--- config.mk ---
export PLATFORM = asap7
export DESIGN_NAME = rom_loader_flat
export DESIGN_NICKNAME = d
export VERILOG_FILES = /design/src/rtl/rom_loader_if.sv /design/src/rtl/rom_loader.sv /design/src/flat_wrapper.sv
export SDC_FILE = /design/constraint.sdc
export NUM_CORES = 1
export LEC_CHECK = 0
export BUFFER_PORTS_ARGS = -buffer_cell BUFx2_ASAP7_75t_R
export CORE_AREA = 2 2 14.3 15.7
export CORNER = WC
export DETAILED_ROUTE_END_ITERATION = 10
export DIE_AREA = 0 0 16.3 17.7
export GPL_TIMING_DRIVEN = 0
export PLACE_DENSITY_LB_ADDON = 0.12
export SETUP_SLACK_MARGIN = 30.0
export SYNTH_ARGS = -nofsm -noshare
export SYNTH_HDL_FRONTEND = slang
export SYNTH_SLANG_ARGS = --single-unit
--- constraint.sdc ---
# times in ps, capacitances in fF
create_clock -name ph1 -period 958 [get_ports ph1]
set_clock_uncertainty 5 [all_clocks]
set_input_delay 143.7 -clock ph1 [delete_from_list [all_inputs] [get_ports ph1]]
set_output_delay 143.7 -clock ph1 [all_outputs]
set_load 0.5 [all_outputs]
--- src/rtl/rom_loader_if.sv ---
// Load-stream handshake plus ROM write port and CPU release/status signals of rom_loader.
// The master drives the byte stream; the slave is the loader.
interface rom_loader_if #(
  parameter int unsigned ADDR_W = 12
);
  logic              load_valid;
  logic [7:0]        load_data;
  logic              load_ready;
  logic              mem_we;
  logic [ADDR_W-1:0] mem_addr;
  logic [7:0]        mem_wdata;
  logic              cpu_resetb;
  logic              done;
  logic              err;

  modport master (
    output load_valid, load_data,
    input  load_ready, mem_we, mem_addr, mem_wdata, cpu_resetb, done, err
  );

  modport slave (
    input  load_valid, load_data,
    output load_ready, mem_we, mem_addr, mem_wdata, cpu_resetb, done, err
  );
endinterface

--- src/rtl/rom_loader.sv ---
// Boot ROM loader: parses an address/length/data/checksum byte stream, writes the ROM,
// then releases the CPU reset a fixed delay after a good checksum.
module rom_loader #(
  parameter int unsigned ADDR_W      = 12,
  parameter int unsigned RELEASE_DLY = 4
) (
  input  logic         ph1,
  input  logic         reset,
  rom_loader_if.slave  bus
);

  localparam int unsigned LEN_W     = 16;
  localparam int unsigned ROM_BYTES = 32'(1) << ADDR_W;
  localparam int unsigned DLY_W     = (RELEASE_DLY > 1) ? $clog2(RELEASE_DLY) : 1;

  typedef enum logic [3:0] {
    A_LO, A_HI, L_LO, L_HI, DATA, CSUM, HOLD, RUN, ERR
  } state_e;

  state_e            state_q;
  logic [7:0]        lo_q;
  logic [ADDR_W-1:0] wr_addr_q, wr_addr_d;
  logic [LEN_W-1:0]  cnt_q, cnt_d;
  logic [7:0]        acc_q, acc_d;
  logic [DLY_W-1:0]  dly_q;
  logic              ready_q;
  logic              we_q;
  logic [ADDR_W-1:0] addr_q;
  logic [7:0]        wdata_q;
  logic              resetb_q;
  logic              done_q;
  logic              err_q;

  logic              accept;
  logic [LEN_W-1:0]  len_n;

  // Byte handshake and the next values of the data-phase registers.
  always_comb begin
    accept    = bus.load_valid & ready_q;
    len_n     = {bus.load_data, lo_q};
    wr_addr_d = wr_addr_q + ADDR_W'(1);
    cnt_d     = cnt_q - LEN_W'(1);
    acc_d     = acc_q ^ bus.load_data;
  end

  // Stream parser FSM with registered outputs; lo_q latches the low byte of both header fields.
  always_ff @(posedge ph1) begin
    if (reset) begin
      state_q   <= A_LO;
      lo_q      <= 8'd0;
      wr_addr_q <= '0;
      cnt_q     <= '0;
      acc_q     <= 8'd0;
      dly_q     <= '0;
      ready_q   <= 1'b1;
      we_q      <= 1'b0;
      addr_q    <= '0;
      wdata_q   <= 8'd0;
      resetb_q  <= 1'b0;
      done_q    <= 1'b0;
      err_q     <= 1'b0;
    end else begin
      we_q <= 1'b0;
      case (state_q)
        A_LO: if (accept) begin
          lo_q    <= bus.load_data;
          state_q <= A_HI;
        end
        A_HI: if (accept) begin
          wr_addr_q <= ADDR_W'({bus.load_data, lo_q});
          state_q   <= L_LO;
        end
        L_LO: if (accept) begin
          lo_q    <= bus.load_data;
          state_q <= L_HI;
        end
        L_HI: if (accept) begin
          if (len_n == '0) begin
            state_q <= CSUM;
          end else if (32'(len_n) > ROM_BYTES) begin
            state_q <= ERR;
            err_q   <= 1'b1;
            ready_q <= 1'b0;
          end else begin
            cnt_q   <= len_n;
            state_q <= DATA;
          end
        end
        DATA: if (accept) begin
          we_q      <= 1'b1;
          addr_q    <= wr_addr_q;
          wdata_q   <= bus.load_data;
          wr_addr_q <= wr_addr_d;
          acc_q     <= acc_d;
          cnt_q     <= cnt_d;
          if (cnt_q == LEN_W'(1)) state_q <= CSUM;
        end
        CSUM: if (accept) begin
          ready_q <= 1'b0;
          dly_q   <= '0;
          if (bus.load_data == acc_q) begin
            state_q <= HOLD;
          end else begin
            state_q <= ERR;
            err_q   <= 1'b1;
          end
        end
        // Release delay: HOLD lasts exactly RELEASE_DLY cycles.
        HOLD: begin
          if (dly_q == DLY_W'(RELEASE_DLY - 1)) begin
            state_q  <= RUN;
            resetb_q <= 1'b1;
            done_q   <= 1'b1;
          end else begin
            dly_q <= dly_q + DLY_W'(1);
          end
        end
        RUN, ERR: ;
        default: begin
          state_q <= ERR;
          err_q   <= 1'b1;
          ready_q <= 1'b0;
        end
      endcase
    end
  end

  assign bus.load_ready = ready_q;
  assign bus.mem_we     = we_q;
  assign bus.mem_addr   = addr_q;
  assign bus.mem_wdata  = wdata_q;
  assign bus.cpu_resetb = resetb_q;
  assign bus.done       = done_q;
  assign bus.err        = err_q;

endmodule
--- src/flat_wrapper.sv ---
// flat-port wrapper written by rule: the top's interface ports become plain ports
module rom_loader_flat 
#(
  parameter int unsigned ADDR_W      = 12,
  parameter int unsigned RELEASE_DLY = 4
)
  (ph1, reset, bus_load_valid, bus_load_data, bus_load_ready, bus_mem_we, bus_mem_addr, bus_mem_wdata, bus_cpu_resetb, bus_done, bus_err);
  rom_loader_if #(.ADDR_W(ADDR_W)) bus_i ();
  input  logic ph1;
  input  logic reset;
  input wire logic [$bits(bus_i.load_valid)-1:0] bus_load_valid;
  input wire logic [$bits(bus_i.load_data)-1:0] bus_load_data;
  output wire logic [$bits(bus_i.load_ready)-1:0] bus_load_ready;
  output wire logic [$bits(bus_i.mem_we)-1:0] bus_mem_we;
  output wire logic [$bits(bus_i.mem_addr)-1:0] bus_mem_addr;
  output wire logic [$bits(bus_i.mem_wdata)-1:0] bus_mem_wdata;
  output wire logic [$bits(bus_i.cpu_resetb)-1:0] bus_cpu_resetb;
  output wire logic [$bits(bus_i.done)-1:0] bus_done;
  output wire logic [$bits(bus_i.err)-1:0] bus_err;
  assign bus_i.load_valid = bus_load_valid;
  assign bus_i.load_data = bus_load_data;
  assign bus_load_ready = bus_i.load_ready;
  assign bus_mem_we = bus_i.mem_we;
  assign bus_mem_addr = bus_i.mem_addr;
  assign bus_mem_wdata = bus_i.mem_wdata;
  assign bus_cpu_resetb = bus_i.cpu_resetb;
  assign bus_done = bus_i.done;
  assign bus_err = bus_i.err;
  rom_loader #(.ADDR_W(ADDR_W), .RELEASE_DLY(RELEASE_DLY)) u_core (.ph1(ph1), .reset(reset), .bus(bus_i));
endmodule
# --- After elaboration in Yosys (flattened, before gate mapping) ---
# Cells that the tools add are included.
# W data, S select, Z words.
totals:
  regBits: 74
  latch_bits: 0
  mem_bits_rw: 0
  mem_bits_ro: 0
  input_bits: 11
  output_inout_bits: 25
  wordCells: 98
  mem_count: 0
op_classes:
  addsub: 3
  multipliers: 0
  div: 0
  magnitude_cmp: 1
  eq_ne: 24
  shift: 0
  mux: 35
  bitwise_logic: 5
  n_reduce_logical: 18
op_table:
  columns: ["cell", "n"]
  rows:
  - ["$mux W16", 4]
  - ["$mux W4", 11]
  - ["$pmux W16 S2", 1]
  - ["$pmux W4 S8", 1]
  - ["$mux W12", 2]
  - ["$pmux W12 S2", 1]
  - ["$ne A2 B1 Y1 const B", 9]
  - ["$eq A16 B1 Y1 const B", 1]
  - ["$eq A4 B3 Y1 const B", 4]
  - ["$gt A16 B13 Y1 const B", 1]
  - ["$logic_not A16 Y1", 1]
  - ["$sub A16 B1 Y16 const B", 1]
  - ["$add A12 B1 Y12 const B", 1]
  - ["$mux W1", 10]
  - ["$reduce_and A5 Y1", 2]
  - ["$reduce_and A9 Y1", 1]
  - ["$eq A4 B2 Y1 const B", 2]
  - ["$eq A8 B8 Y1", 1]
  - ["$ne A2 B2 Y1 const B", 4]
  - ["$xor A8 B8 Y8", 1]
  - ["$reduce_or A7 Y1", 1]
  - ["$pmux W1 S3", 2]
  - ["$reduce_and A2 Y1", 3]
  - ["$reduce_and A3 Y1", 2]
  - ["12 further kinds", 19]

# --- Logic depth before layout (Yosys ltp) ---
# Gate-level depths: netlist of the first run.
logic_depth:
  word_depth: 5
  ltp_mapped: 9
  ltp_nobuf: 6

# --- Least setup slack after synthesis of the first run ---
# OpenSTA, ideal clock, no wires.
synth_path:
  path_type: "input to register"
  start: "input bus_load_data[1]"
  end: "register u_core.cnt_q[11]"
  setup_time_ps: 27.3
  arrival_ps: 461.7
  required_ps: 925.7
  path_slack_ps: 464.0
  path_stages: 8
  path_buffers: 2
  cell_sequence: "INVx1 -> AND5x2 -> AO21x1 -> AND4x2 -> OR2x6 -> BUFx6f -> AO32x1 -> BUFx3"
synth_via:
  elab_chain_cells: 3
  elab_cells_between_ends: 5
  classes_between: "1 x order compare; 2 x eq/ne; 2 x reduce/logical"
synth_rtl:
  columns: ["item", "line", "text"]
  rows:
  - ["start, declared", "flat_wrapper.sv:12", "input wire logic [$bits(bus_i.load_data)-1:0] bus_load_data;"]
  - ["$gt A16 B13 Y1 or $logic_not A16 Y1 (tied branches)", "rom_loader.sv:80, rom_loader.sv:78", null]
  - ["$ne A2 B2 Y1 (no line)", null, null]
  - ["$reduce_and A5 Y1 (no line) *", null, null]
  - ["end signal, assigned", "rom_loader.sv:85", "cnt_q <= len_n;"]
  - ["end signal, assigned", "rom_loader.sv:95", "cnt_q <= cnt_d;"]
  - ["end, declared", "rom_loader.sv:23", "logic [LEN_W-1:0] cnt_q, cnt_d;"]
# Every way passes the cells marked *; elsewhere a longest branch is shown, timed or not.
# A chain may end at the register's enable or synchronous reset.

# --- Final worst setup path of the first run ---
layout_path:
  start: "register u_core.lo_q[7]"
  end: "register u_core.cnt_q[12]"
layout_via:
  elab_chain_cells: 3
  elab_cells_between_ends: 5
  classes_between: "1 x order compare; 2 x eq/ne; 2 x reduce/logical"
layout_rtl:
  columns: ["item", "line", "text"]
  rows:
  - ["start, declared", "rom_loader.sv:21", "logic [7:0] lo_q;"]
  - ["start signal, assigned", "rom_loader.sv:66", "lo_q <= bus.load_data;"]
  - ["start signal, assigned", "rom_loader.sv:74", "lo_q <= bus.load_data;"]
  - ["$gt A16 B13 Y1 or $logic_not A16 Y1 (tied branches)", "rom_loader.sv:80, rom_loader.sv:78", null]
  - ["$ne A2 B2 Y1 (no line)", null, null]
  - ["$reduce_and A5 Y1 (no line) *", null, null]
# Marks and branches as above.

==> impl_metrics.csv, run 1 <==
group,metric,value,unit
clock_tree,clkTransAtPathRegs,34,ps
hold_path,hold_depth,1,
yosys,yosys_most_used_dff,"DFFHQNx1",
drt,wirelength,1.50,mm
clock_tree,cts_tree,"done",
finish,syn2layout_area_growth,10.8,%
drt,wl_m2,637,µm
yosys,ys_types,38,
global_route,overflow,0,
yosys,synth_area,63.6,µm²
clock_tree,htreeDepth,3,
setup_path,cp-end-kind,"flop",
pwr,ir_worst_vdd,0.00119,V
pwr,p_sw,129,µW
place,io_buffers,34,
setup_path,path_delay_family,"simple AND/OR/NAND/NOR gates",
setup_path,arrival,607,ps
job,cap_violations,0,
drt,avgRoutedWirePerCell,2.26,µm
finish,fill_cells,853,
global_route,grt_use_total,0.0630,
drt,final_antenna_net_count,0,
outcome,outcome,"finished, final reports clean",
floorplan,die_area,289,µm²
drt,vias,4648,
floorplan,num_rows,50,
place,hpwl,1.11,mm
hold_path,min_path_type,"flop to flop",
floorplan,core,165,µm²
finish,stdcell_area,70.4,µm²
setup_path,path_buf_inv,2,
clock_tree,cts_root_buffer,"BUFx4",
place,place_ws,375,ps
setup_path,critPathMaxFanout,10,
timing,whs,75.1,ps
drt,first_pass_iters,3,
clock_tree,cts_sinks,74,
pwr,seq_power_share,0.333,
floorplan,die_x,16.3,µm
finish,nets,570,
drt,drt_first_iter_violations,85,
floorplan,pin_count,36,
pwr,p_int,219,µW
timing,worst_pin_slew,113,ps
place,place_area,68.9,µm²
global_route,grt_max_degree,12,
yosys,synth.yosys.seq_area_share,0.340,
setup_path,required,1027,ps
yosys,syn_avg_cell_area,0.124,µm²
yosys,synth-async-reset-ratio,0,
global_route,grt_pass1_vias,4198,
timing,relSlewSlack,0.647,
setup_path,reg2regPathDepth,8,
clock_tree,clk_latency,93,ps
floorplan,die_h,17.7,µm
finish,mostFrequentLayoutCells,"BUFx2, DFFHQNx1, INVx1",
pwr,power_per_cell_area,4950,nW/µm²
drt,wl_m4,96,µm
pwr,switching_share,0.370,
setup_path,crit_slowest_cell,"DFFHQNx1",
setup_path,path_cells,"AND4x1 -> AND5x2 -> AO21x1 -> AND4x2 -> OR2x6 -> BUFx6f -> AO32x1 -> BUFx3",
hold_path,hold_end,"u_core.bus.err",
timing,rsz0062_at_grt,"no",
yosys,synth-seq-cells,74,
clock_tree,clk_path_buf_depth,2,
timing,fmax,1860,MHz
place,place_inst,648,
setup_path,slowest_delay,110,ps
finish,mostFrequentLayoutCell,"BUFx2",
setup_path,rrSetupSlack,419,ps
finish,stdcell_count,662,
setup_path,cp-start-kind,"flop",
clock_tree,postCtsSetupBuffers,0,
drt,wl_m3,732,µm
pwr,p_clk_frac,0.127,
pwr,leakage,0.964,µW
setup_path,rr_endpoint,"u_core.cnt_q[12]",
floorplan,start_util,0.386,
drt,drcViolationCount,0,
yosys,synth_nets,525,
clock_tree,ctsResizeCount,0,
timing,min_period,539,ps
timing,setup_tns,0,ps
pwr,comb_power_share,0.540,
global_route,grt_pass1_wl,2.28,mm
finish,drive_above_1_share,0.407,
yosys,syn_inst,514,
place,gp_congestion,0.577,
timing,finalSetupViolations,0,
setup_path,critPathKind,"flop to flop",
setup_path,reg2reg_from,"u_core.lo_q[7]",
timing,worst_slack,419,ps
timing,fin_crit_sh,0.562,
clock_tree,hold_buffers,0,
clock_tree,numCtsBuffers,9,
drt,routed_via_density,7.02,
yosys,ys_warn_count,1,
timing,drv_slew,0,
finish,antennaDiodeCount,0,
timing,hold_violations,0,
hold_path,hp-start,"u_core.bus.err",
-- metrics by stage --
step           total power (µW)  utilization
5_1_grt                     362        0.427
4_1_cts                     349        0.427
3_3_place_gp                306        0.418
3_5_place_dp                307        0.418
2_1_floorplan               278            -
6_report                    348        0.427
-- cells in the mapped netlist (13+ instances only) --
cell / n / area, µm²
OR3x1: 16 / 1.40
AND4x1: 15 / 1.53
AND2x2: 27 / 2.36
OA21x2: 16 / 1.63
AO21x1: 36 / 3.15
OA211x2: 29 / 3.38
NOR2x1: 30 / 2.62
AND3x1: 21 / 1.84
BUFx3: 13 / 1.14
NAND2x1: 27 / 2.36
XOR2x2: 17 / 2.73
DFFHQNx1: 74 / 21.6
BUFx2: 51 / 3.72
INVx1: 49 / 2.14
-- sequential cells by signal, summed over array words and instances, names as in the netlist --
name                   count
u_core.bus.mem_wdata       8
u_core.bus.mem_addr       12
u_core.bus.mem_we          1
u_core.lo_q                8
u_core.bus.load_ready      1
u_core.acc_q               8
u_core.wr_addr_q          12
u_core.dly_q               2
u_core.bus.err             1
u_core.bus.cpu_resetb      1
u_core.cnt_q              16
u_core.state_q             4
-- cells by family (layout without fill, tap and decap cells) --
family,Yosys count,in the layout,share of synthesized area
DFF,74,74,0.340
and+or+nand+nor,159,159,0.234
xor gates and xnor gates,22,22,0.0555
buffers and inverters,122,170,0.126
AOI/OAI and AO/OA,137,137,0.245
-- cell type report --
type / instances / area (µm²) / share of cell area
sequential: 74 / 21.6 / 0.306
inverter: 52 / 2.32 / 0.0329
timing repair buffer: 34 / 2.48 / 0.0352
clock inverter: 2 / 0.146 / 0.00207
buffer: 70 / 5.67 / 0.0806
clock buffer: 12 / 1.31 / 0.0186
tap: 100 / 2.92 / 0.0414
multi-input combinational: 318 / 34.0 / 0.483
-- power by group through the flow --
stage	Clock [µW]	Combinational, µW	Sequential, µW
global placement	0	186	119
finish	44.4	188	116
detailed placement	0	187	119
CTS	45.4	188	116
floorplan	0	161	117
global route	47.4	197	117
-- how the worst max path moves through the flow --
stage	start	to	slack, ps	cells after the start
floorplan	bus_load_data[1]	u_core.cnt_q[11]	464	8
global placement	bus_load_data[1]	u_core.cnt_q[4]	374	9
detailed placement	bus_load_data[1]	u_core.cnt_q[12]	375	9
CTS	u_core.lo_q[7]	u_core.cnt_q[2]	419	8
global route	u_core.lo_q[6]	u_core.cnt_q[12]	402	8
finish	u_core.lo_q[7]	u_core.cnt_q[12]	419	8
-- per-layer routing --
metal	vias up	track usage	share of wire
M1	1837	-	-
M2	2598	0.145	0.43
M3	184	0.126	0.49
M4	29	0.0165	0.064
M5	0	0.0176	0.021
M6	0	0	0
M7	-	0	0
No activity file was read; power rests on OpenSTA's default activity.
==> inputs of run 2 (changes only) <==
- clock period: 958 -> 485 ps (I/O delays scaled with it)
==> run 2 against run 1 <==
Against the previous run:
- combinational power rose by 130%
- critical path depth rose by 1
- global-route usage increased by 0.12 points
- maximum frequency rose by 12%
- final cell count is 6.5% higher
- clock-buffer cell count is 2 higher
- register-to-register slack worse by 410 ps
- non-clock buffer count increased by 43
- wire length grew 4.3%
- via count rose by 6.7%
- sequential power grew 95%
- first-iteration DRC count rose by 19%
- highest routed layer unchanged
==> impl_metrics.csv, run 2 (synthesis results as in run 1) <==
group,metric,value,unit
setup_path,cp-end-kind,"flop",
timing,hold_violations,0,
place,hpwl,1.10,mm
pwr,power,759,µW
drt,vias,4960,
timing,fmax,2090,MHz
finish,stdcell_count,705,
floorplan,start_util,0.386,
clock_tree,cts_root_buffer,"BUFx4",
floorplan,die_x,16.3,µm
finish,final_core_util,0.457,
setup_path,critPathKind,"flop to flop",
clock_tree,cts_tree,"done",
timing,worst_pin_slew,114,ps
clock_tree,cts_sinks,74,
pwr,ir_worst_vdd,0.00233,V
place,gp_congestion,0.587,
drt,first_pass_iters,4,
global_route,grt_pass1_wl,2.33,mm
floorplan,die_h,17.7,µm
timing,whs,49.6,ps
pwr,leakage,1.09,µW
hold_path,min_path_type,"input pin to flop",
job,cap_violations,0,
finish,nets,613,
clock_tree,clk_latency,95,ps
floorplan,pin_count,36,
clock_tree,clkTransAtPathRegs,34,ps
timing,fin_crit_sh,0.988,
global_route,grt_max_degree,12,
drt,avgRoutedWirePerCell,2.22,µm
place,place_ws,-32.6,ps
global_route,grt_use_total,0.0642,
finish,multi_input_area,34.1,µm²
drt,wirelength,1.56,mm
finish,area.sequential,21.6,µm²
finish,largest_register_ffs,16,
drt,final_antenna_net_count,0,
setup_path,cp-start-kind,"flop",
timing,relSlewSlack,0.642,
timing,finalSetupViolations,0,
floorplan,die_area,289,µm²
floorplan,core,165,µm²
finish,drive_above_1_share,0.460,
outcome,outcome,"finished, final reports clean",
clock_tree,numCtsBuffers,9,
place,place_inst,648,
floorplan,num_rows,50,
timing,worst_slack,5.63,ps
setup_path,required,572,ps
drt,drt_first_iter_violations,101,
timing,min_period,479,ps
place,io_buffers,34,
drt,routed_via_density,7.04,
timing,drv_slew,0,
finish,fill_cells,875,
global_route,grt_pass1_vias,4318,
pwr,power_per_cell_area,10100,nW/µm²
finish,mostFrequentLayoutCells,"BUFx2, DFFHQNx1, INVx1",
drt,drcViolationCount,0,
finish,largest-register,"u_core.cnt_q",
timing,rsz0062_at_grt,"yes",
global_route,overflow,0,
setup_path,critPathMaxFanout,5,
finish,antennaDiodeCount,0,
clock_tree,clk_path_buf_depth,2,
setup_path,arrival,567,ps
finish,syn2layout_area_growth,18.5,%
finish,mostFrequentLayoutCell,"BUFx2",
clock_tree,htreeDepth,3,
## run 2: cell types whose count changed in the layout (fill, tap and decap cells not counted), moves of 3 or more
cell,before,now
BUFx2,86,114
BUFx6f,4,12
BUFx3,13,17
AND4x1,15,12
AND4x2,3,6
## run 2: final cells by class
class	instances	share of cell area
Sequential cell	74	0.286
Buffer	70	0.0846
Clock buffer	14	0.0259
Timing Repair Buffer	77	0.0794
Tap cell	100	0.0387
Inverter	52	0.0323
Multi-Input combinational cell	318	0.453
## run 2: what timing repair did
action,4_1_cts,5_1_grt
cloned,1,1
pin swaps,9,8
gates resized for setup,21,13
hold buffers,0,0
hold endpoints to repair,0,0
setup buffers,27,14
setup endpoints to repair,24,21
## run 2: power breakdown
part,internal (µW),switching [µW],leakage [µW]
registers,202,23.8,0.192
clock network,60.2,49.1,0.0361
logic,226,197,0.866
## run 2: worst paths after layout
check	start	endpoint	slack, ps	cells after the start
worst max-delay path	u_core.state_q[0]	u_core.cnt_q[10]	6	9
worst min-delay path	reset	u_core.cnt_q[1]	50	4
worst max register to register	u_core.state_q[0]	u_core.cnt_q[10]	6	9
worst min register to register	u_core.bus.err	u_core.bus.err	74	1
## run 2: critical path: stages, from the launching register on
cell and delay [ps]:
DFFHQNx1 95, BUFx6f 40, BUFx6f 26, AO21x1 29, OAI21x1 20, OR5x1 95
BUFx6f 40, AO221x1 45, OA211x2 55, BUFx6f 27
## run 2: metal layers
layer / wire (µm) / track usage / up-vias
M7: 0 / 0 / -
M4: 135 / 0.0176 / 31
M3: 771 / 0.128 / 272
M1: - / - / 1923
M6: 0 / 0 / 0
M5: 32 / 0.0184 / 0
M2: 622 / 0.148 / 2734
## run 2: metrics by stage
| step | setup TNS [ps] | area, µm² |
|---|---|---|
| 2_1_floorplan | 0 | 63.8 |
| 3_3_place_gp | -268 | 69.2 |
| 3_5_place_dp | -249 | 69.2 |
| 4_1_cts | 0 | 73.8 |
| 5_1_grt | -4.02 | 75.3 |
| 6_report | 0 | 75.3 |
==> inputs of run 3 (changes only) <==
- CTS_BUF_LIST: not set -> BUFx8_ASAP7_75t_R
==> run 3 against run 2 <==
Against the previous run:
- worst hold slack gained 20 ps
- via count shrank 3.2%
- register-to-register slack is essentially flat
- critical path type unchanged
- largest power group unchanged
- sequential cell count is the same
- die area is the same
==> impl_metrics.csv, run 3 (synthesis results as in run 1) <==
group,metric,value,unit
finish,largest_register_ffs,16,
pwr,power_per_cell_area,10100,nW/µm²
clock_tree,cts_root_buffer,"BUFx8",
setup_path,path_cells,"BUFx6f -> INVx5 -> AND4x2 -> INVx1 -> OR5x1 -> BUFx6f -> AO221x1 -> OA211x2 -> BUFx6f",
timing,fin_crit_sh,0.987,
clock_tree,numCtsBuffers,9,
setup_path,slowest_delay,93,ps
place,place_area,69.2,µm²
timing,worst_slack,6.54,ps
timing,rsz0062_at_grt,"yes",
floorplan,die_area,289,µm²
drt,first_pass_iters,4,
global_route,grt_pass1_vias,4351,
pwr,leakage,1.09,µW
floorplan,core,165,µm²
drt,vias,4803,
place,io_buffers,34,
place,place_ws,-32.6,ps
pwr,comb_power_share,0.560,
clock_tree,hold_buffers,0,
setup_path,critPathKind,"flop to flop",
hold_path,min_path_type,"input pin to flop",
timing,min_period,478,ps
setup_path,critPathMaxFanout,6,
setup_path,cp-start-kind,"flop",
drt,drcViolationCount,0,
floorplan,pin_count,36,
finish,antennaDiodeCount,0,
finish,nets,607,
place,hpwl,1.10,mm
global_route,grt_use_total,0.0647,
timing,finalSetupViolations,0,
floorplan,die_x,16.3,µm
timing,worst_pin_slew,114,ps
setup_path,arrival,546,ps
drt,wl_m4,129,µm
timing,drv_slew,0,
finish,mostFrequentLayoutCells,"BUFx2, DFFHQNx1, INVx1",
place,gp_congestion,0.587,
setup_path,crit_slowest_cell,"DFFHQNx1",
finish,syn2layout_area_growth,18.2,%
clock_tree,clk_latency,76,ps
floorplan,die_h,17.7,µm
clock_tree,clk_path_buf_depth,2,
timing,hold_violations,0,
drt,wirelength,1.56,mm
floorplan,num_rows,50,
setup_path,required,553,ps
drt,routed_via_density,6.87,
drt,avgRoutedWirePerCell,2.22,µm
global_route,overflow,0,
pwr,p_sw,271,µW
global_route,grt_pass1_wl,2.35,mm
pwr,ir_worst_vdd,0.00255,V
clock_tree,cts_sinks,74,
pwr,p_int,488,µW
drt,drt_first_iter_violations,99,
setup_path,rrSetupSlack,7,ps
finish,largest-register,"u_core.cnt_q",
finish,stdcell_area,75.1,µm²
finish,drive_above_1_share,0.449,
pwr,p_clk_frac,0.141,
timing,relSlewSlack,0.644,
clock_tree,htreeDepth,3,
setup_path,cp-end-kind,"flop",
floorplan,start_util,0.386,
pwr,seq_power_share,0.299,
clock_tree,cts_tree,"done",
finish,mostFrequentLayoutCell,"BUFx2",
clock_tree,clkTransAtPathRegs,23,ps
setup_path,crit_path_frequent_cell,"BUFx6f",
outcome,outcome,"finished, final reports clean",
drt,wl_m2,628,µm
drt,final_antenna_net_count,0,
timing,fmax,2090,MHz
drt,wl_m3,761,µm
pwr,switching_share,0.356,
job,cap_violations,0,
global_route,grt_max_degree,12,
==> run 3: worst paths after layout <==
kind                startpoint          endpoint  depth (start not counted)
max          u_core.state_q[0]  u_core.cnt_q[10]                          9
min                      reset   u_core.cnt_q[1]                          4
max reg2reg  u_core.state_q[0]  u_core.cnt_q[10]                          9
min reg2reg     u_core.bus.err    u_core.bus.err                          1
==> run 3: per-stage QoR <==
stage | util | setup TNS (ps) | hold WS (ps) | total power [µW] | std cells
floorplan | - | 0 | 71.3 | 551 | 514
global placement | 0.420 | -268 | 73.5 | 606 | 648
detailed placement | 0.420 | -249 | 74.1 | 607 | 648
CTS | 0.448 | 0 | 66.9 | 746 | 689
global route | 0.456 | -3.42 | 68.6 | 785 | 699
finish | 0.456 | 0 | 69.8 | 759 | 699
==> run 3: timing repair <==
item	CTS	global route
pin swaps	9	12
setup buffers	26	9
endpoints found under the setup margin	23	25
gates resized for setup	21	18
gates cloned	1	1
==> run 3: per-layer routing <==
layer | GRT usage | share of wire
M2 | 0.146 | 0.40
M3 | 0.129 | 0.49
M4 | 0.0198 | 0.083
M5 | 0.0192 | 0.023
M6 | 0 | 0
M7 | 0 | 0
==> run 3: layout make-up <==
type                    count  area [µm²]
fillers                   875        89.6
multi-input cells         318        34.0
flip-flops and latches     74        21.6
plain buffers              70        6.62
repair buffers             71        5.57
well taps                 100        2.92
inverters                  52        2.43
clock buffers              10        1.75
clock inverters             4       0.248
==> run 3: power groups by stage <==
stage,Clock [µW],Combinational [µW],Sequential [µW]
2_1_floorplan,0,319,232
3_3_place_gp,0,370,236
3_5_place_dp,0,371,236
4_1_cts,110,409,227
5_1_grt,115,442,229
6_report,107,425,227
==> run 3: critical path: cells and delay by family (launching register included) <==
kind                   cells  cell delay, ps
flip-flops                 1              93
AND/OR/NAND/NOR            2             139
buffers and inverters      5             136
AO/OA/AOI/OAI              2             100
